This run uses the ASAP7 PDK with modified .lib files. The gates' delay, capacitance and power values were changed, so the results differ from those of the original ASAP7. The other PDK files (.lef, .gds, wire RC) are unchanged.

--- src/rtl/toy_cpu_sequencer.sv ---
// Instruction sequencer for the toy CPU: packs a byte stream into 3-byte words,
// buffers them in a small FIFO and issues them under run/step control with HALT support.
module toy_cpu_sequencer #(
  parameter int DEPTH = 4
) (
  input  logic                     clk,
  input  logic                     rst,
  input  logic                     in_valid,
  input  logic [7:0]               in_data,
  output logic                     in_ready,
  input  logic                     run,
  input  logic                     step,
  input  logic                     cpu_busy,
  output logic                     op_valid,
  output logic [2:0]               opcode,
  output logic [2:0]               src_a,
  output logic [2:0]               src_b,
  output logic [2:0]               dest,
  output logic [7:0]               imm,
  output logic [$clog2(DEPTH):0]   fifo_count,
  output logic                     halted
);

  localparam int PW = $clog2(DEPTH);
  localparam int CW = PW + 1;
  localparam logic [CW-1:0] FULL = CW'(DEPTH);

  typedef struct packed {
    logic [2:0] opcode;
    logic [2:0] src_a;
    logic [2:0] src_b;
    logic [2:0] dest;
    logic [7:0] imm;
  } instr_t;

  typedef enum logic [1:0] {
    IDLE,
    ISSUE,
    HALTED
  } state_t;

  state_t        state_q, state_d;
  logic [1:0]    phase_q;
  logic [2:0]    stg_opcode_q, stg_src_a_q, stg_src_b_q, stg_dest_q;
  instr_t        mem [DEPTH];
  logic [PW-1:0] wr_ptr_q, rd_ptr_q;
  logic [CW-1:0] count_q;
  instr_t        fields_q;
  instr_t        head;
  instr_t        push_word;
  logic          step_prev_q, step_pending_q;
  logic          byte_acc, push, pop, load, clr_pend;
  logic          issue_en, step_rise, head_halt, has_word;

  // ---------------------------------------------------------------------------
  // Byte assembly
  // ---------------------------------------------------------------------------
  assign in_ready = (count_q < FULL);
  assign byte_acc = in_valid && in_ready;
  assign push     = byte_acc && (phase_q == 2'd2);

  assign push_word = '{opcode: stg_opcode_q, src_a: stg_src_a_q,
                       src_b:  stg_src_b_q,  dest:  stg_dest_q,
                       imm:    in_data};

  // NOTE: every clocked block uses non-blocking assignments so all registers
  // update from the same pre-edge values regardless of block ordering.
  always_ff @(posedge clk or negedge rst) begin
    if (!rst) begin
      phase_q      <= 2'd0;
      stg_opcode_q <= 3'd0;
      stg_src_a_q  <= 3'd0;
      stg_src_b_q  <= 3'd0;
      stg_dest_q   <= 3'd0;
    end else if (byte_acc) begin
      case (phase_q)
        2'd0: begin
          stg_opcode_q <= in_data[5:3];
          stg_src_a_q  <= in_data[2:0];
          phase_q      <= 2'd1;
        end
        2'd1: begin
          stg_src_b_q <= in_data[5:3];
          stg_dest_q  <= in_data[2:0];
          phase_q     <= 2'd2;
        end
        default: phase_q <= 2'd0;
      endcase
    end
  end

  // ---------------------------------------------------------------------------
  // Instruction FIFO
  // ---------------------------------------------------------------------------
  // NOTE: the storage array is deliberately not reset; pointers and count
  // define which entries are meaningful, so stale contents are never observed.
  always_ff @(posedge clk) begin
    if (push) mem[wr_ptr_q] <= push_word;
  end

  always_ff @(posedge clk or negedge rst) begin
    if (!rst) begin
      wr_ptr_q <= '0;
      rd_ptr_q <= '0;
      count_q  <= '0;
    end else begin
      if (push) wr_ptr_q <= wr_ptr_q + PW'(1);
      if (pop)  rd_ptr_q <= rd_ptr_q + PW'(1);
      case ({push, pop})
        2'b10:   count_q <= count_q + CW'(1);
        2'b01:   count_q <= count_q - CW'(1);
        default: count_q <= count_q;
      endcase
    end
  end

  assign head      = mem[rd_ptr_q];
  assign has_word  = (count_q != '0);
  assign head_halt = (head.opcode == 3'b111) && (head.imm == 8'hFF);

  // ---------------------------------------------------------------------------
  // Step edge capture; a new edge wins over a same-cycle consume
  // ---------------------------------------------------------------------------
  assign step_rise = step && !step_prev_q;
  assign issue_en  = run || step_pending_q;

  always_ff @(posedge clk or negedge rst) begin
    if (!rst) begin
      step_prev_q    <= 1'b0;
      step_pending_q <= 1'b0;
    end else begin
      step_prev_q <= step;
      if (step_rise)     step_pending_q <= 1'b1;
      else if (clr_pend) step_pending_q <= 1'b0;
    end
  end

  // ---------------------------------------------------------------------------
  // Issue FSM
  // ---------------------------------------------------------------------------
  always_ff @(posedge clk or negedge rst) begin
    if (!rst) state_q <= IDLE;
    else      state_q <= state_d;
  end

  // NOTE: all outputs of this block get a default first, so no path through
  // the case statement can leave one unassigned and infer a latch.
  always_comb begin
    state_d  = state_q;
    pop      = 1'b0;
    load     = 1'b0;
    clr_pend = 1'b0;
    case (state_q)
      IDLE: begin
        if (has_word && issue_en) begin
          pop      = 1'b1;
          clr_pend = 1'b1;
          if (head_halt) begin
            state_d = HALTED;
          end else begin
            load    = 1'b1;
            state_d = ISSUE;
          end
        end
      end
      ISSUE: begin
        if (!cpu_busy) begin
          if (has_word && run && !head_halt) begin
            pop  = 1'b1;
            load = 1'b1;
          end else begin
            state_d = IDLE;
          end
        end
      end
      HALTED: begin
        // run is ignored here; only a step request releases the halt
        if (step_pending_q) begin
          clr_pend = 1'b1;
          state_d  = IDLE;
        end
      end
      default: state_d = IDLE;
    endcase
  end

  always_ff @(posedge clk or negedge rst) begin
    if (!rst)      fields_q <= '0;
    else if (load) fields_q <= head;
  end

  assign op_valid   = (state_q == ISSUE);
  assign halted     = (state_q == HALTED);
  assign opcode     = fields_q.opcode;
  assign src_a      = fields_q.src_a;
  assign src_b      = fields_q.src_b;
  assign dest       = fields_q.dest;
  assign imm        = fields_q.imm;
  assign fifo_count = count_q;

  // ---------------------------------------------------------------------------
  // Protocol invariants
  // ---------------------------------------------------------------------------
  a_no_push_full : assert property (@(posedge clk) disable iff (!rst)
    !(push && (count_q == FULL)));

  a_no_pop_empty : assert property (@(posedge clk) disable iff (!rst)
    !(pop && !has_word));

  a_stall_stable : assert property (@(posedge clk) disable iff (!rst)
    (op_valid && cpu_busy) |=> (op_valid && $stable(fields_q)));

endmodule

--- config.mk ---
export PLATFORM = asap7
export DESIGN_NAME = toy_cpu_sequencer
export DESIGN_NICKNAME = d
export VERILOG_FILES = /design/src/rtl/toy_cpu_sequencer.sv
export SDC_FILE = /design/constraint.sdc
export NUM_CORES = 1
export LEC_CHECK = 0
export ABC_AREA = 1
export BUFFER_PORTS_ARGS = -buffer_cell BUFx2_ASAP7_75t_R
export CAP_MARGIN = 40
export CELL_PAD_IN_SITES_DETAIL_PLACEMENT = 1
export CELL_PAD_IN_SITES_GLOBAL_PLACEMENT = 2
export CORE_MARGIN = 2
export CORE_UTILIZATION = 41
export CORNER = TC
export CTS_CLUSTER_DIAMETER = 25
export DETAILED_ROUTE_END_ITERATION = 12
export GPL_TIMING_DRIVEN = 0
export PLACE_DENSITY = 0.9
export SLEW_MARGIN = 15
export SYNTH_ARGS = -nofsm -noshare
export SYNTH_HDL_FRONTEND = slang
export SYNTH_SLANG_ARGS = --single-unit
export TC_NLDM_LIB_FILES = /design/modified/asap7sc7p5t_AO_RVT_TT_nldm_211120.lib /design/modified/asap7sc7p5t_INVBUF_RVT_TT_nldm_220122.lib /design/modified/asap7sc7p5t_OA_RVT_TT_nldm_211120.lib /design/modified/asap7sc7p5t_SIMPLE_RVT_TT_nldm_211120.lib /design/modified/asap7sc7p5t_SEQ_RVT_TT_nldm_220123.lib
export TNS_END_PERCENT = 10
--- constraint.sdc ---
# times in ps, capacitances in fF
create_clock -name clk -period 410 [get_ports clk]
set_input_delay 61.5 -clock clk [delete_from_list [all_inputs] [get_ports clk]]
set_output_delay 61.5 -clock clk [all_outputs]
set_load 10 [all_outputs]
--- asap7_excerpts/config.mk ---
# From asap7/config.mk (excerpt)
# A value set with ?= is a default, which the design's own settings replace.
export DONT_USE_CELLS          = *x1p*_ASAP7* *xp*_ASAP7*
export DONT_USE_CELLS          += SDF* ICG*
export IO_PLACER_H             ?= M4
export IO_PLACER_V             ?= M5
export MIN_ROUTING_LAYER       ?= M2
export MIN_CLK_ROUTING_LAYER   ?= M4
export MAX_ROUTING_LAYER       ?= M7
--- asap7_excerpts/tech.lef ---
# From asap7/lef/asap7_tech_1x_201209.lef (excerpt)
LAYER M2
  TYPE ROUTING ;
  DIRECTION HORIZONTAL ;
  WIDTH 0.018 ;
  PITCH 0.045 0.036 ;
END M2
LAYER M3
  TYPE ROUTING ;
  DIRECTION VERTICAL ;
  PITCH 0.036 ;
  WIDTH 0.018 ;
END M3
LAYER M4
  TYPE ROUTING ;
  DIRECTION HORIZONTAL ;
  PITCH 0.048 ;
  WIDTH 0.024 ;
END M4
LAYER M5
  TYPE ROUTING ;
  DIRECTION VERTICAL ;
  PITCH 0.048 ;
  WIDTH 0.024 ;
END M5
LAYER M6
  TYPE ROUTING ;
  DIRECTION HORIZONTAL ;
  PITCH 0.064 ;
  WIDTH 0.032 ;
END M6
LAYER M7
  TYPE ROUTING ;
  DIRECTION VERTICAL ;
  PITCH 0.064 ;
  WIDTH 0.032 ;
  TYPE ROUTING ;
  DIRECTION VERTICAL ;
END M7
# From asap7/lef/asap7sc7p5t_28_R_1x_220121a.lef (excerpt)
SITE asap7sc7p5t
  CLASS CORE ;
  SIZE 0.054 BY 0.270 ;
END asap7sc7p5t
--- asap7_excerpts/setRC.tcl ---
# From asap7/setRC.tcl (excerpt)
# Resistance in kohm and capacitance in fF, per um of wire. Final timing uses extracted values instead.
set_layer_rc -layer M2 -resistance 4.62311E-02 -capacitance 1.84542E-01
set_layer_rc -layer M3 -resistance 3.63251E-02 -capacitance 1.53955E-01
set_layer_rc -layer M4 -resistance 2.03083E-02 -capacitance 1.89434E-01
set_layer_rc -layer M5 -resistance 1.93005E-02 -capacitance 1.71593E-01
set_layer_rc -layer M6 -resistance 1.18619E-02 -capacitance 1.76146E-01
set_layer_rc -layer M7 -resistance 1.25311E-02 -capacitance 1.47030E-01
set_wire_rc -signal -resistance 3.23151E-02 -capacitance 1.73323E-01
set_wire_rc -clock -resistance 5.13971E-02 -capacitance 1.44549E-01
--- asap7_excerpts/modified/cells.lib ---
/* Modified .lib (not the original ASAP7 values) */
/* An excerpt, not the whole library; the values are the modified ones that the flow read. It holds,
   for a selection of cell families, the type with the most total area after synthesis of run 1.
   Some cells of the worst setup path after synthesis of run 1 are included. Delay tables are given
   for some arcs of that path, cut to the rows and columns near its slews and loads. Where several
   tables fit an arc's edges, the slowest sets its delay; tables that set no delay on this path are
   left out. The other tables are samples, cut to their first index points. All files have the units
   and conditions of the first. Other cells, attributes and tables are omitted. */
/* /design/modified/asap7sc7p5t_AO_RVT_TT_nldm_211120.lib (modified) */
library (asap7sc7p5t_AO_RVT_TT_nldm_211120) {
  delay_model : table_lookup;
  capacitive_load_unit (1,ff);
  leakage_power_unit : "1pW";
  time_unit : "1ps";
  voltage_unit : "1V";
  nom_voltage : 0.7;
  lu_table_template (delay_template_7x7_x1) {
    variable_1 : input_net_transition;
    variable_2 : total_output_net_capacitance;
  }
  cell (AO21x1_ASAP7_75t_R) {
    area : 0.08748;
    pin (Y) {
      direction : output;
      function : "(A1 * A2) + (B)";
      max_capacitance : 46.08;
      timing () {
        related_pin : "B";
        timing_sense : positive_unate;
        timing_type : combinational;
        when : "(!A1 * A2)";
        cell_fall (delay_template_7x7_x1) {
          index_1 ("10, 20");
          index_2 ("0.72, 1.44, 2.88");
          values ( \
            "29.3377, 33.3962, 40.3966", \
            "32.7411, 36.7726, 43.7847" \
          );
        }
      }
    }
    pin (A1) {
      direction : input;
      capacitance : 0.544905;
    }
    pin (A2) {
      direction : input;
      capacitance : 0.55862;
    }
    pin (B) {
      direction : input;
      capacitance : 0.559322;
    }
  }
  cell (AO32x1_ASAP7_75t_R) {
    area : 0.11664;
    leakage_power () {
      value : 215.296;
    }
    pin (Y) {
      direction : output;
      function : "(A1 * A2 * A3) + (B1 * B2)";
      max_capacitance : 46.08;
    }
    pin (A1) {
      direction : input;
      capacitance : 0.492351;
    }
    pin (A2) {
      direction : input;
      capacitance : 0.408535;
    }
    pin (A3) {
      direction : input;
      capacitance : 0.45602;
    }
    pin (B1) {
      direction : input;
      capacitance : 0.43419;
    }
    pin (B2) {
      direction : input;
      capacitance : 0.39311;
    }
  }
}
/* /design/modified/asap7sc7p5t_INVBUF_RVT_TT_nldm_220122.lib (modified) */
library (asap7sc7p5t_INVBUF_RVT_TT_nldm_211120) {
  lu_table_template (delay_template_7x7_x1) {
    variable_1 : input_net_transition;
    variable_2 : total_output_net_capacitance;
  }
  cell (BUFx12f_ASAP7_75t_R) {
    area : 0.26244;
    pin (Y) {
      direction : output;
      function : "A";
      max_capacitance : 368.64;
      timing () {
        related_pin : "A";
        timing_sense : positive_unate;
        timing_type : combinational;
        cell_fall (delay_template_7x7_x1) {
          index_1 ("5, 10, 20");
          index_2 ("5.76, 11.52");
          values ( \
            "20.3164, 23.267", \
            "22.6517, 25.6104", \
            "27.0281, 29.9759" \
          );
        }
      }
    }
    pin (A) {
      direction : input;
      capacitance : 2.29602;
    }
  }
  cell (BUFx2_ASAP7_75t_R) {
    area : 0.0729;
    leakage_power () {
      value : 278.309;
    }
    pin (Y) {
      direction : output;
      function : "A";
      max_capacitance : 92.16;
    }
    pin (A) {
      direction : input;
      capacitance : 0.523593;
    }
  }
  cell (INVx1_ASAP7_75t_R) {
    area : 0.04374;
    leakage_power () {
      value : 96.1785;
    }
    pin (Y) {
      direction : output;
      function : "!A";
      max_capacitance : 46.08;
    }
    pin (A) {
      direction : input;
      capacitance : 0.818305;
    }
  }
  cell (INVx3_ASAP7_75t_R) {
    area : 0.0729;
    pin (Y) {
      direction : output;
      function : "!A";
      max_capacitance : 92.16;
      timing () {
        related_pin : "A";
        timing_sense : negative_unate;
        timing_type : combinational;
        cell_fall (delay_template_7x7_x1) {
          index_1 ("10, 20, 40");
          index_2 ("2.88, 5.76, 11.52");
          values ( \
            "8.0118, 11.0243, 17.0701", \
            "10.5483, 14.3715, 20.5832", \
            "13.9412, 19.1905, 27.0321" \
          );
        }
      }
    }
    pin (A) {
      direction : input;
      capacitance : 2.33226;
    }
  }
}
/* /design/modified/asap7sc7p5t_OA_RVT_TT_nldm_211120.lib (modified) */
library (asap7sc7p5t_OA_RVT_TT_nldm_211120) {
  lu_table_template (delay_template_7x7_x1) {
    variable_1 : input_net_transition;
    variable_2 : total_output_net_capacitance;
  }
  power_lut_template (power_template_7x7_x1) {
    variable_1 : input_transition_time;
    variable_2 : total_output_net_capacitance;
  }
  cell (OA21x2_ASAP7_75t_R) {
    area : 0.10206;
    leakage_power () {
      value : 336.084;
    }
    pin (Y) {
      direction : output;
      function : "(A1 * B) + (A2 * B)";
      max_capacitance : 92.16;
      timing () {
        related_pin : "B";
        timing_sense : positive_unate;
        timing_type : combinational;
        when : "(A1 * !A2)";
        cell_rise (delay_template_7x7_x1) {
          index_1 ("5, 10, 20");
          index_2 ("1.44, 2.88, 5.76");
          values ( \
            "24.6259, 28.7817, 35.9902", \
            "25.9263, 30.0801, 37.3042", \
            "28.5126, 32.6598, 39.8708" \
          );
        }
      }
      internal_power () {
        related_pin : "B";
        when : "(!A1 * A2)";
        rise_power (power_template_7x7_x1) {
          index_1 ("5, 10");
          index_2 ("1.44, 2.88, 5.76");
          values ( \
            "0.219689, 0.230305, 0.241076", \
            "0.215005, 0.225302, 0.236348" \
          );
        }
      }
    }
    pin (A1) {
      direction : input;
      capacitance : 0.615699;
    }
    pin (A2) {
      direction : input;
      capacitance : 0.649229;
    }
    pin (B) {
      direction : input;
      capacitance : 0.635646;
    }
  }
}
/* /design/modified/asap7sc7p5t_SIMPLE_RVT_TT_nldm_211120.lib (modified) */
library (asap7sc7p5t_SIMPLE_RVT_TT_nldm_211120) {
  lu_table_template (delay_template_7x7_x1) {
    variable_1 : input_net_transition;
    variable_2 : total_output_net_capacitance;
  }
  power_lut_template (power_template_7x7_x1) {
    variable_1 : input_transition_time;
    variable_2 : total_output_net_capacitance;
  }
  cell (AND2x2_ASAP7_75t_R) {
    area : 0.08748;
    leakage_power () {
      value : 319.044;
    }
    pin (Y) {
      direction : output;
      function : "(A * B)";
      max_capacitance : 92.16;
      timing () {
        related_pin : "A";
        timing_sense : positive_unate;
        timing_type : combinational;
        cell_rise (delay_template_7x7_x1) {
          index_1 ("5, 10, 20");
          index_2 ("1.44, 2.88");
          values ( \
            "35.3189, 41.8316", \
            "37.5205, 44.0136", \
            "41.7164, 48.1984" \
          );
        }
      }
    }
    pin (A) {
      direction : input;
      capacitance : 0.604158;
    }
    pin (B) {
      direction : input;
      capacitance : 0.657902;
    }
  }
  cell (NAND2x1_ASAP7_75t_R) {
    area : 0.08748;
    leakage_power () {
      value : 145.977;
    }
    pin (Y) {
      direction : output;
      function : "(!A) + (!B)";
      max_capacitance : 46.08;
      timing () {
        related_pin : "B";
        timing_sense : negative_unate;
        timing_type : combinational;
        cell_rise (delay_template_7x7_x1) {
          index_1 ("5, 10, 20");
          index_2 ("0.72, 1.44, 2.88");
          values ( \
            "8.33481, 11.3678, 17.1707", \
            "10.0604, 13.0369, 18.8519", \
            "13.1753, 16.6121, 22.425" \
          );
        }
      }
      internal_power () {
        related_pin : "B";
        rise_power (power_template_7x7_x1) {
          index_1 ("5, 10");
          index_2 ("0.72, 1.44");
          values ( \
            "0.31411, 0.326605", \
            "0.301753, 0.311542" \
          );
        }
      }
    }
    pin (A) {
      direction : input;
      capacitance : 0.980281;
    }
    pin (B) {
      direction : input;
      capacitance : 0.980428;
    }
  }
  cell (OR3x1_ASAP7_75t_R) {
    area : 0.08748;
    leakage_power () {
      value : 154.107;
    }
    pin (Y) {
      direction : output;
      function : "(A) + (B) + (C)";
      max_capacitance : 46.08;
      timing () {
        related_pin : "A";
        timing_sense : positive_unate;
        timing_type : combinational;
        cell_rise (delay_template_7x7_x1) {
          index_1 ("80, 160, 320");
          index_2 ("0.72, 1.44");
          values ( \
            "27.0669, 30.3158", \
            "33.4045, 36.8238", \
            "40.2321, 44.1612" \
          );
        }
      }
    }
    pin (A) {
      direction : input;
      capacitance : 0.834028;
    }
    pin (B) {
      direction : input;
      capacitance : 0.779817;
    }
    pin (C) {
      direction : input;
      capacitance : 0.780221;
    }
  }
  cell (TIEHIx1_ASAP7_75t_R) {
    area : 0.04374;
    leakage_power () {
      value : 2.44636;
    }
    pin (H) {
      direction : output;
      function : "1";
    }
  }
  cell (XOR2x2_ASAP7_75t_R) {
    area : 0.16038;
    leakage_power () {
      value : 653.275;
    }
    pin (Y) {
      direction : output;
      function : "(A * !B) + (!A * B)";
      max_capacitance : 92.16;
      timing () {
        related_pin : "A";
        timing_sense : positive_unate;
        timing_type : combinational;
        when : "!B";
        cell_rise (delay_template_7x7_x1) {
          index_1 ("5, 10");
          index_2 ("1.44, 2.88, 5.76");
          values ( \
            "27.1009, 31.697, 39.5741", \
            "28.5201, 33.1131, 40.9901" \
          );
        }
      }
    }
    pin (A) {
      direction : input;
      capacitance : 0.856378;
    }
    pin (B) {
      direction : input;
      capacitance : 0.903989;
    }
  }
}
/* /design/modified/asap7sc7p5t_SEQ_RVT_TT_nldm_220123.lib (modified) */
library (asap7sc7p5t_SEQ_RVT_TT_nldm_220123) {
  lu_table_template (delay_template_7x7) {
    variable_1 : input_net_transition;
    variable_2 : total_output_net_capacitance;
  }
  power_lut_template (passive_power_template_7x1) {
    variable_1 : input_transition_time;
  }
  cell (DFFASRHQNx1_ASAP7_75t_R) {
    area : 0.37908;
    pin (QN) {
      direction : output;
      function : "IQN";
      max_capacitance : 46.08;
      timing () {
        related_pin : "CLK";
        timing_sense : non_unate;
        timing_type : rising_edge;
        cell_fall (delay_template_7x7) {
          index_1 ("5, 10");
          index_2 ("11.52, 23.04");
          values ( \
            "116.576, 160.782", \
            "118.553, 162.754" \
          );
        }
      }
    }
    pin (CLK) {
      direction : input;
      capacitance : 0.555479;
    }
    pin (D) {
      direction : input;
      capacitance : 0.674015;
    }
    pin (RESETN) {
      direction : input;
      capacitance : 0.887748;
    }
    pin (SETN) {
      direction : input;
      capacitance : 1.29534;
    }
    ff (IQN,IQNN) {
      clear : "!SETN";
      clocked_on : "CLK";
      next_state : "!D";
      preset : "!RESETN";
    }
  }
  cell (DFFHQNx1_ASAP7_75t_R) {
    area : 0.2916;
    leakage_power () {
      value : 323.929;
    }
    pin (QN) {
      direction : output;
      function : "IQN";
      max_capacitance : 46.08;
    }
    pin (CLK) {
      direction : input;
      capacitance : 0.569683;
      internal_power () {
        when : "(!D * !QN)";
        fall_power (passive_power_template_7x1) {
          index_1 ("5, 10, 20");
          values ( \
            "0.700081, 0.695894, 0.688697" \
          );
        }
      }
    }
    pin (D) {
      direction : input;
      capacitance : 0.670586;
    }
    ff (IQN,IQNN) {
      clocked_on : "CLK";
      next_state : "!D";
    }
  }
}
(results with the modified .lib)
== The excerpt's cells in the synthesized netlist of run 1 ==
Cells by type
  DFFHQNx1: number 80, total area 23.328 sq um
  NAND2x1: number 218, total area 19.071 sq um
  DFFASRHQNx1: number 45, total area 17.059 sq um
  OA21x2: number 113, total area 11.533 sq um
  INVx1: number 70, total area 3.062 sq um
  BUFx2: number 23, total area 1.677 sq um
  AO32x1: number 10, total area 1.166 sq um
  AO21x1: number 13, total area 1.137 sq um
  OR3x1: number 10, total area 0.875 sq um
  XOR2x2: number 5, total area 0.802 sq um
  BUFx12f: number 3, total area 0.787 sq um
  AND2x2: number 1, total area 0.087 sq um
  INVx3: number 1, total area 0.073 sq um
  TIEHIx1: number 1, total area 0.044 sq um
  types not in the excerpt (11): number 50, total area 7.115 sq um
  total: number 643, total area 87.815 sq um

== Slew, load and delay along the worst setup path after synthesis of run 1 ==
No wires, ideal clock.
Start of the path
  path type: register to register
  clock arrival at the launching flip-flop: 0.0 ps
Arc by arc
  DFFASRHQNx1: pins CLK->QN, edge in and out rise->fall, slew at the input 0.0 ps, load capacitance 12.96 fF, cell delay 120.1 ps
  INVx1: pins A->Y, edge in and out fall->rise, slew at the input 115.0 ps, load capacitance 11.81 fF, cell delay 87.8 ps
  OR3x1: pins A->Y, edge in and out rise->rise, slew at the input 116.6 ps, load capacitance 0.82 fF, cell delay 30.4 ps
  INVx1: pins A->Y, edge in and out rise->fall, slew at the input 13.2 ps, load capacitance 1.39 fF, cell delay 10.6 ps
  AO21x1: pins B->Y, edge in and out fall->fall, slew at the input 12.1 ps, load capacitance 1.65 fF, cell delay 35.1 ps
  OR3x1: pins A->Y, edge in and out fall->fall, slew at the input 21.9 ps, load capacitance 4.97 fF, cell delay 48.1 ps
  INVx1: pins A->Y, edge in and out fall->rise, slew at the input 40.2 ps, load capacitance 0.98 fF, cell delay 16.8 ps
  NAND2x1: pins B->Y, edge in and out rise->fall, slew at the input 18.9 ps, load capacitance 3.22 fF, cell delay 18.2 ps
  NAND2x2: pins A->Y, edge in and out fall->rise, slew at the input 24.9 ps, load capacitance 2.33 fF, cell delay 18.9 ps
  INVx3: pins A->Y, edge in and out rise->fall, slew at the input 20.2 ps, load capacitance 6.56 fF, cell delay 15.3 ps
  BUFx12f: pins A->Y, edge in and out fall->fall, slew at the input 18.1 ps, load capacitance 9.80 fF, cell delay 28.3 ps
  NAND2x1: pins B->Y, edge in and out fall->rise, slew at the input 14.0 ps, load capacitance 0.64 fF, cell delay 10.9 ps
  OA21x2: pins B->Y, edge in and out rise->rise, slew at the input 18.7 ps, load capacitance 0.67 fF, cell delay 26.0 ps
End of the path
  data arrival time: 466.4 ps
  required time: 387.7 ps
  path slack: -78.7 ps

(results with the modified .lib)
==> impl_metrics.json, run 1 <==
{
  "status": "finished, violations left",
  "violations": "setup timing",
  "grt_pass1_vias": 5659,
  "start_util_pct": 42.1,
  "viasPerCell": 6.41,
  "hold_class": "in2async",
  "finClkSkew_ps": 9.11,
  "grt_pass1_wl_um": 2940,
  "coreArea_um2": 209,
  "endpoint_kind": "flip-flop",
  "finalWeightedCongestion": 0.548,
  "hold_viol": 0,
  "fin_cells": 896,
  "rsz0062_at_grt": "true",
  "grt-ovfl-total": 0,
  "drv_cap": 0,
  "ir_drop_v": 0.00659,
  "critPathMaxFanout": 6,
  "tns_ps": -302,
  "required_ps": 495,
  "min_period_ps": 427,
  "cellLeakagePower_nw": 147,
  "die_w_um": 18.6,
  "wl_m2_um": 784,
  "synth_top_area_share_pct": 26.6,
  "setup_violations": 23,
  "fill_cells": 1363,
  "grt_start_max_net_pins": 18,
  "post_drt_wl_per_cell_um": 2.14,
  "syn_area_um2": 87.8,
  "start_kind": "flip-flop",
  "dieArea_um2": 347,
  "dr.pass1.iters": 3,
  "postSynthAreaPerCell_um2": 0.137,
  "top_register": "mem",
  "yosysSeqAreaShare_pct": 46.0,
  "cts_sinks": 125,
  "synth_top_area_cell": "DFFHQNx1",
  "wl_m3_um": 974,
  "path_class": "reg2reg",
  "fp-row-count": 53,
  "cts_buffer_depth": 2,
  "crit_arrival_ps": 512,
  "tritoncts": "done",
  "slew_headroom_pct": 71.9,
  "maxClockFrequency_ghz": 2.34,
  "die_h_um": 18.6,
  "async_flop_share_pct": 36.0,
  "diodes": 0,
  "grt_usage_pct": 6.70,
  "root_buffer": "BUFx4",
  "place_inst": 835,
  "ant_nets": 0,
  "ios": 40,
  "cts_buffers": 17,
  "clk_latency_ps": 110,
  "clkTransAtPathRegs_ps": 20,
  "min_period_over_period_pct": 104,
  "synthTopCellsByArea": "DFFHQNx1 27%, NAND2x1 22%, DFFASRHQNx1 19%, OA21x2 13%, NAND3x1 4.6%",
  "drv_slew": 0,
  "fin_ws_ps": -16.7,
  "ys_ff_latch": 125,
  "yosysUniqueCellTypes": 25,
  "drt-total-wl_um": 1910,
  "ys.flop_type": "DFFHQNx1",
  "dr.first_iter.drc_count": 55,
  "nets": 791,
  "largest_reg_flops": 80,
  "area_growth_pct": 18.9,
  "fin_util_pct": 50.1,
  "drc": 0,
  "hold_ws_ps": 7.65,
  "syn_inst": 643,
  "tightestPinTransition_ps": 89.9,
  "powerDensity_nw_per_um2": 24500,
  "ys_warn_count": 1,
  "drive_gt1_share_pct": 34.7,
  "dp_slack_ps": -17.9,
  "cts_max_level": 4,
  "io_buffers": 39,
  "hpwl_um": 1370,
  "vias": 5739,
  "wl_m4_um": 124
}
==> worst paths after layout <==
check | startpoint | end | slack [ps] | cells past startpoint
worst min register to register | mem[3][17]$_DFFE_PP_ | mem[3][17]$_DFFE_PP_ | 74 | 2
worst max register to register | rd_ptr_q[1]$_DFFE_PN0P_ | imm[3]$_DFFE_PN0P_ | -17 | 17
min in group clk | in_data[6] | mem[0][6]$_DFFE_PP_ | 9 | 3
worst min-delay path | rst | phase_q[0]$_DFFE_PN0P_ | 8 | 4
worst max-delay path | rd_ptr_q[1]$_DFFE_PN0P_ | imm[3]$_DFFE_PN0P_ | -17 | 17
max in group asynchronous | rst | imm[7]$_DFFE_PN0P_ | 292 | 6
==> synthesized netlist by cell type, types with 3 or more instances <==
| cell | n |
|---|---|
| OA21x2 | 113 |
| BUFx4f | 4 |
| DFFASRHQNx1 | 45 |
| AO32x1 | 10 |
| NAND3x1 | 25 |
| OR3x1 | 10 |
| BUFx6f | 5 |
| INVx2 | 3 |
| BUFx2 | 23 |
| NAND2x1 | 218 |
| XOR2x2 | 5 |
| NAND2x2 | 3 |
| BUFx12f | 3 |
| INVx1 | 70 |
| DFFHQNx1 | 80 |
| AO21x1 | 13 |
| OAI21x1 | 5 |
==> per-stage QoR <==
step / area [um^2] / total power (W)
detailed placement: 96.3 / 0.00213
finish: 104 / 0.00256
global placement: 95.7 / 0.00211
global route: 104 / 0.00263
floorplan: 89.8 / 0.00198
CTS: 103 / 0.00251
==> layout make-up <==
cell class	count	area (um^2)	share of cell area, %
multi-input cells	406	40.5	38.8
tie cells	45	1.97	1.88
well taps	106	3.09	2.96
clock inverters	12	1.01	0.963
repair buffers	71	6.09	5.83
clock buffers	20	3.86	3.70
plain buffers	36	4.10	3.92
inverters	75	3.46	3.31
flip-flops and latches	125	40.4	38.7
==> report_power, final <==
group	switching, W	internal, W
Sequential	0.000130	0.000767
Clock	0.000181	0.000190
Combinational	0.000643	0.000646
Total	0.000953	0.00160
==> worst max-delay path, stage by stage, from the launching register on <==
cell	delay, ps
DFFASRHQNx1	71
BUFx6f	35
INVx6	17
BUFx12f	26
NAND2x1	12
NAND3x1	15
NAND2x1	18
NAND2x1	15
INVx1	11
NAND2x1	15
INVx2	14
NAND3x2	25
NAND3x2	18
NAND2x2	16
INVx3	17
BUFx6f	32
NAND2x1	12
OA21x2	27
==> timing repair <==
item,CTS,global route
pin swaps,3,7
setup buffers,3,7
gates cloned,0,4
endpoints found under the hold margin,69,0
hold buffers,15,0
endpoints found under the setup margin,23,24
resized for setup,6,12
==> layer usage <==
metal	track usage [%]	share of wire [%]	vias to the layer above
M1	-	-	2249
M2	14.9	41	3246
M3	14.1	51	213
M4	2.14	6.5	31
M5	1.36	1.6	0
M6	0	0	0
M7	0	0	-
==> cells by family (layout without fill, tap and decap cells) <==
family	count (synthesis)	in the layout	share of synthesized area [%]
buf+inv	111	214	8.15
xor+xnor	5	5	0.913
compound gates	143	143	16.7
simple gates	258	258	28.2
other cells	1	45	0.0498
flops	125	125	46.0
==> cell usage in the layout (no fill, tap or decap) <==
cell         Yosys  layout
BUFx2           23      77
INVx6            0       2
NAND2x1        218     216
BUFx4f           4       3
OR3x2            0       1
BUFx3            1      10
OR3x1           10       9
OAI21x1          5       5
NAND3x1         25      24
AO32x1          10      10
AOI21x1          1       1
BUFx6f           5      11
OA211x2          1       1
NAND3x2          1       2
INVx3            1       3
AND2x2           1       1
TIEHIx1          1      45
BUFx4            0       1
NAND2x2          3       5
BUFx12f          3       7
INVx4            0       6
DFFASRHQNx1     45      45
BUFx10           0      18
AO21x1          13      13
INVx2            3       7
INVx5            1       1
INVx1           70      68
DFFHQNx1        80      80
XOR2x2           5       5
OA21x2         113     113
Note: power is estimated with default switching activity, not from simulation.
==> inputs of run 2 (changes only) <==
--- a/config.mk
+++ b/config.mk
@@ -6,15 +6,15 @@
 export NUM_CORES = 1
 export LEC_CHECK = 0
 export ABC_AREA = 1
-export BUFFER_PORTS_ARGS = -buffer_cell BUFx2_ASAP7_75t_R
 export CAP_MARGIN = 40
 export CELL_PAD_IN_SITES_DETAIL_PLACEMENT = 1
 export CELL_PAD_IN_SITES_GLOBAL_PLACEMENT = 2
-export CORE_MARGIN = 2
-export CORE_UTILIZATION = 41
+export CORE_MARGIN = 1.2
+export CORE_UTILIZATION = 43
 export CORNER = TC
 export CTS_CLUSTER_DIAMETER = 25
 export DETAILED_ROUTE_END_ITERATION = 12
+export DONT_BUFFER_PORTS = 1
 export GPL_TIMING_DRIVEN = 0
 export PLACE_DENSITY = 0.9
 export SLEW_MARGIN = 15
(results with the modified .lib)
==> impl_metrics.json, run 2 (synthesis results as in run 1) <==
{
  "min_period_ps": 463,
  "grt_start_max_net_pins": 46,
  "hold_class": "in2reg",
  "mostFrequentLayoutCells": "212 x NAND2x1, 113 x OA21x2, 80 x DFFHQNx1",
  "cts_max_level": 4,
  "grt_usage_pct": 8.19,
  "dr.first_iter.drc_count": 56,
  "drv_cap": 0,
  "violations": "setup timing",
  "cts_buffer_depth": 2,
  "start_kind": "flip-flop",
  "post_drt_wl_per_cell_um": 2.13,
  "coreArea_um2": 199,
  "grt_pass1_wl_um": 2880,
  "fp-row-count": 52,
  "drv_slew": 0,
  "diodes": 0,
  "power_frac_comb_pct": 48.1,
  "critPathMaxFanout": 6,
  "powerDensity_nw_per_um2": 25000,
  "internal_power_w": 0.00163,
  "area_growth_pct": 16.5,
  "holdPathStages": 3,
  "grt_pass1_vias": 5578,
  "grt-ovfl-total": 0,
  "tightestPinTransition_ps": 167,
  "viasPerCell": 6.56,
  "rsz0062_at_grt": "true",
  "cts_sinks": 125,
  "hold_viol": 0,
  "finClkSkew_ps": 7.48,
  "drive_gt1_share_pct": 32.0,
  "start_util_pct": 44.0,
  "required_ps": 495,
  "die_w_um": 16.7,
  "p_sw_share_pct": 36.4,
  "top_register": "mem",
  "r2r_setup_slack_ps": -53,
  "vias": 5624,
  "min_period_over_period_pct": 113,
  "r2r_start": "fifo_count[2]$_DFFE_PN0P_",
  "rr_worst_depth": 12,
  "finalWeightedCongestion": 0.554,
  "ir_drop_v": 0.00591,
  "fin_area_um2": 102,
  "cellLeakagePower_nw": 143,
  "endpoint_kind": "flip-flop",
  "dieArea_um2": 279,
  "slew_headroom_pct": 47.7,
  "final_common_cell": "NAND2x1",
  "setup_violations": 26,
  "clkTransAtPathRegs_ps": 20,
  "largest_reg_flops": 80,
  "hp-start": "in_data[6]",
  "seqPwrFrac_pct": 35.4,
  "hold_end": "mem[3][6]$_DFFE_PP_",
  "status": "finished, violations left",
  "maxClockFrequency_ghz": 2.16,
  "nets": 754,
  "crit_arrival_ps": 548,
  "placed_area_um2": 92.8,
  "hpwl_um": 1270,
  "ant_nets": 0,
  "tritoncts": "done",
  "path_class": "reg2reg",
  "r2r-end": "src_b[1]$_DFFE_PN0P_",
  "cts_buffers": 17,
  "fin_ws_ps": -52.8,
  "clk_latency_ps": 108,
  "io_buffers": 0,
  "switchingPower_w": 0.000933,
  "root_buffer": "BUFx4",
  "finalPower_w": 0.00256,
  "dr.pass1.iters": 3,
  "ios": 40,
  "die_h_um": 16.7,
  "drc": 0,
  "drt-total-wl_um": 1820,
  "power.share.clock_pct": 16.6
}
[run 2: repair_timing]
item,CTS,global route
pin swaps,7,4
setup buffers,3,3
setup endpoints to repair,105,48
cloned,2,0
hold buffers,26,0
endpoints found under the hold margin,96,0
[run 2: layout make-up]
| type | instances | area [um^2] |
|---|---|---|
| fillers | 1306 | 97.1 |
| plain buffers | 36 | 3.86 |
| inverters | 75 | 3.46 |
| multi-input cells | 406 | 40.6 |
| clock buffers | 25 | 5.42 |
| flip-flops and latches | 125 | 40.4 |
| well taps | 104 | 3.03 |
| tie cells | 45 | 1.97 |
| repair buffers | 34 | 3.03 |
| clock inverters | 7 | 0.510 |
[run 2: routing by layer]
metal  share of wire, %  up-vias  track usage [%]  routed length, um
M1                    -     2176                -                  -
M2                   40     3207             18.1                738
M3                   51      213             17.4                936
M4                  6.6       28             2.45                120
M5                  1.5        0             1.73                 28
M6                    0        0                0                  0
M7                    0        -                0                  0
[run 2: worst max-delay path by stage]
stage	start	end	slack (ps)	cells after the start
final	fifo_count[2]$_DFFE_PN0P_	src_b[1]$_DFFE_PN0P_	-53	12
after global routing	fifo_count[2]$_DFFE_PN0P_	src_a[0]$_DFFE_PN0P_	-63	12
after CTS	fifo_count[2]$_DFFE_PN0P_	imm[3]$_DFFE_PN0P_	-53	12
after detailed placement	fifo_count[2]$_DFFE_PN0P_	src_b[0]$_DFFE_PN0P_	-73	12
after global placement	fifo_count[2]$_DFFE_PN0P_	src_b[0]$_DFFE_PN0P_	-69	12
after floorplan	fifo_count[2]$_DFFE_PN0P_	opcode[0]$_DFFE_PN0P_	-47	12
[run 2: stage by stage]
stage | instances | hold WS [ps] | util [%] | setup slack, ps | setup TNS (ps)
global placement | 791 | 38.5 | 46.5 | -69.3 | -2103
finish | 857 | 9.34 | 51.3 | -52.8 | -1262
detailed placement | 791 | 38.9 | 46.5 | -73.4 | -2329
floorplan | 687 | 37.4 | - | -47.1 | -987
global route | 857 | 2.57 | 51.3 | -62.6 | -1518
CTS | 854 | 6.96 | 51.1 | -53.3 | -1229
[run 2: worst max-delay path, cell delays in order (launching register included)]
cell	delay [ps]
DFFASRHQNx1	135
INVx3	55
OR3x1	26
INVx1	11
AO21x1	36
OR3x2	43
INVx2	13
NAND2x2	12
NAND2x2	15
INVx3	18
BUFx12f	30
NAND2x1	13
OA21x2	27
[run 2: power groups by stage]
stage	logic [W]	clock network (W)	registers [W]
2_1_floorplan	0.00108	0	0.000905
3_3_place_gp	0.00116	0	0.000917
3_5_place_dp	0.00117	0	0.000920
4_1_cts	0.00122	0.000427	0.000906
5_1_grt	0.00128	0.000439	0.000916
6_report	0.00123	0.000424	0.000905
==> inputs of run 3 (changes only) <==
--- a/config.mk
+++ b/config.mk
@@ -5,7 +5,7 @@
 export SDC_FILE = /design/constraint.sdc
 export NUM_CORES = 1
 export LEC_CHECK = 0
-export ABC_AREA = 1
+export ABC_AREA = 0
 export CAP_MARGIN = 40
 export CELL_PAD_IN_SITES_DETAIL_PLACEMENT = 1
 export CELL_PAD_IN_SITES_GLOBAL_PLACEMENT = 2
(results with the modified .lib)
==> impl_metrics.json, run 3 <==
{
  "diodes": 0,
  "synth_commonest_cells": "80 x DFFHQNx1, 69 x AO21x1, 59 x INVx1",
  "grt_usage_pct": 7.89,
  "ir_drop_v": 0.00556,
  "fill_cells": 1278,
  "finClkSkew_ps": 6.99,
  "grt_pass1_vias": 5429,
  "multiInputGateArea_um2": 39.6,
  "clk_latency_ps": 107,
  "vias": 5497,
  "tightestPinTransition_ps": 196,
  "place_inst": 766,
  "ant_nets": 0,
  "setup_violations": 112,
  "fin_cells": 829,
  "max_stage_delay_ps": 142,
  "start_util_pct": 44.4,
  "cts_sinks": 125,
  "coreArea_um2": 194,
  "top_register": "mem",
  "postSynthAreaPerCell_um2": 0.139,
  "min_period_ps": 480,
  "cts_max_level": 4,
  "hold_class": "in2async",
  "maxClockFrequency_ghz": 2.08,
  "ios": 40,
  "cts_buffers": 17,
  "final_common_cell": "DFFHQNx1",
  "start_kind": "flip-flop",
  "ys.flop_type": "DFFHQNx1",
  "violations": "setup timing",
  "path_class": "reg2reg",
  "cts_buffer_depth": 2,
  "min_period_over_period_pct": 117,
  "viasPerCell": 6.63,
  "async_flop_share_pct": 36.0,
  "wl_m2_um": 738,
  "ys_warn_count": 1,
  "wl_m4_um": 95,
  "ff_latch_area_um2": 40.4,
  "cellLeakagePower_nw": 146,
  "powerDensity_nw_per_um2": 24000,
  "r2r_setup_slack_ps": -70,
  "crit_chain": "NAND3x1 > AND5x2 > OR2x2 > INVx1 > AO21x2 > BUFx6f > NAND2x1 > OA21x2",
  "slowest_stage": "DFFASRHQNx1",
  "finalWeightedCongestion": 0.576,
  "yosysSeqAreaShare_pct": 46.8,
  "syn_inst": 620,
  "rr_worst_depth": 8,
  "synth_top_area_share_pct": 27.0,
  "dr.pass1.iters": 3,
  "post_drt_wl_per_cell_um": 2.11,
  "synth_top_area_cell": "DFFHQNx1",
  "drc": 0,
  "status": "finished, violations left",
  "fin_ws_ps": -70.2,
  "hpwl_um": 1300,
  "placed_area_um2": 91.8,
  "drv_slew": 0,
  "drive_gt1_share_pct": 35.6,
  "slew_headroom_pct": 38.8,
  "root_buffer": "BUFx4",
  "rsz0062_at_grt": "true",
  "nets": 728,
  "dr.first_iter.drc_count": 119,
  "cp_top_family": "simple AND/OR/NAND/NOR gates",
  "grt_start_max_net_pins": 46,
  "fp-row-count": 51,
  "hold_viol": 0,
  "yosysUniqueCellTypes": 35,
  "tritoncts": "done",
  "endpoint_kind": "flip-flop",
  "grt_pass1_wl_um": 2790,
  "synthTopCellsByArea": "DFFHQNx1 27%, DFFASRHQNx1 20%, AO21x1 7.0%, NAND2x1 5.6%, AOI21x1 5.0%",
  "required_ps": 494,
  "crit_arrival_ps": 564,
  "area_growth_pct": 16.7,
  "die_h_um": 16.6,
  "drt-total-wl_um": 1750,
  "io_buffers": 0,
  "syn_area_um2": 86.3,
  "mostFrequentLayoutCells": "80 x DFFHQNx1, 64 x AO21x1, 58 x INVx1",
  "wl_m3_um": 875,
  "dp_slack_ps": -81.1,
  "crit_buf_inv": 2,
  "cp.depth": 8,
  "clkTransAtPathRegs_ps": 20,
  "synth_most_common_cell": "DFFHQNx1",
  "critPathMaxFanout": 10,
  "die_w_um": 16.6,
  "drv_cap": 0,
  "fin_area_um2": 101,
  "largest_reg_flops": 80,
  "dieArea_um2": 274,
  "grt-ovfl-total": 0,
  "ys_ff_latch": 125
}
-- run 3: final cells by class --
cell class / count / share of cell area (%)
inverter: 59 / 2.59
multi-input combinational: 386 / 39.4
sequential: 125 / 40.1
clock buffer: 26 / 4.67
tie: 45 / 1.96
timing repair buffer: 31 / 2.56
clock inverter: 6 / 0.391
tap: 102 / 2.96
buffer: 49 / 5.36
-- run 3: per-stage QoR --
stage | hold WS (ps) | utilization, % | power (W) | TNS [ps]
floorplan | 37.4 | - | 0.00193 | -1839
global placement | 39.1 | 47.3 | 0.00202 | -6011
detailed placement | 39.2 | 47.3 | 0.00204 | -6593
CTS | 9.77 | 51.8 | 0.00243 | -3725
global route | 7.10 | 51.8 | 0.00249 | -5014
finish | 11.4 | 51.8 | 0.00242 | -3613
-- run 3: kinds of logic after synthesis --
group	Yosys count	share of synthesized area [%]
xor+xnor	7	1.34
flops	125	46.8
other cells	1	0.0507
compound gates	185	23.4
simple gates	194	20.6
buf+inv	108	7.86
-- run 3: layer usage --
metal / track usage [%] / up-vias / part of all wire [%]
M7: 0 / - / 0
M4: 1.74 / 41 / 5.4
M5: 2.17 / 0 / 2.3
M6: 0 / 0 / 0
M1: - / 2163 / -
M2: 18.1 / 3102 / 42
M3: 16.3 / 191 / 50
-- run 3: worst paths after layout --
path,end,start
hold / removal,stg_opcode_q[0]$_DFFE_PN0P_,rst
hold reg to reg,mem[1][13]$_DFFE_PP_,mem[1][13]$_DFFE_PP_
min in group clk,mem[2][6]$_DFFE_PP_,in_data[6]
max in group asynchronous,src_a[0]$_DFFE_PN0P_,rst
setup reg to reg,dest[0]$_DFFE_PN0P_,fifo_count[2]$_DFFE_PN0P_
setup / recovery,dest[0]$_DFFE_PN0P_,fifo_count[2]$_DFFE_PN0P_
-- run 3: worst min-delay path: cells and delay by family --
family / cells / cell delay (ps)
buffers and inverters: 3 / 94
-- run 3: repair_timing --
action	in CTS	in global routing
hold buffers	27	0
pin swaps	25	3
hold endpoints to repair	94	0
setup buffers	4	0
endpoints found under the setup margin	121	118
-- run 3: report_power, final --
part           internal, W  leakage (nW)  switching, W
sequential        0.000785          36.6      0.000121
clock             0.000211          14.7      0.000161
combinational     0.000539          94.5      0.000600
total              0.00153           146      0.000883
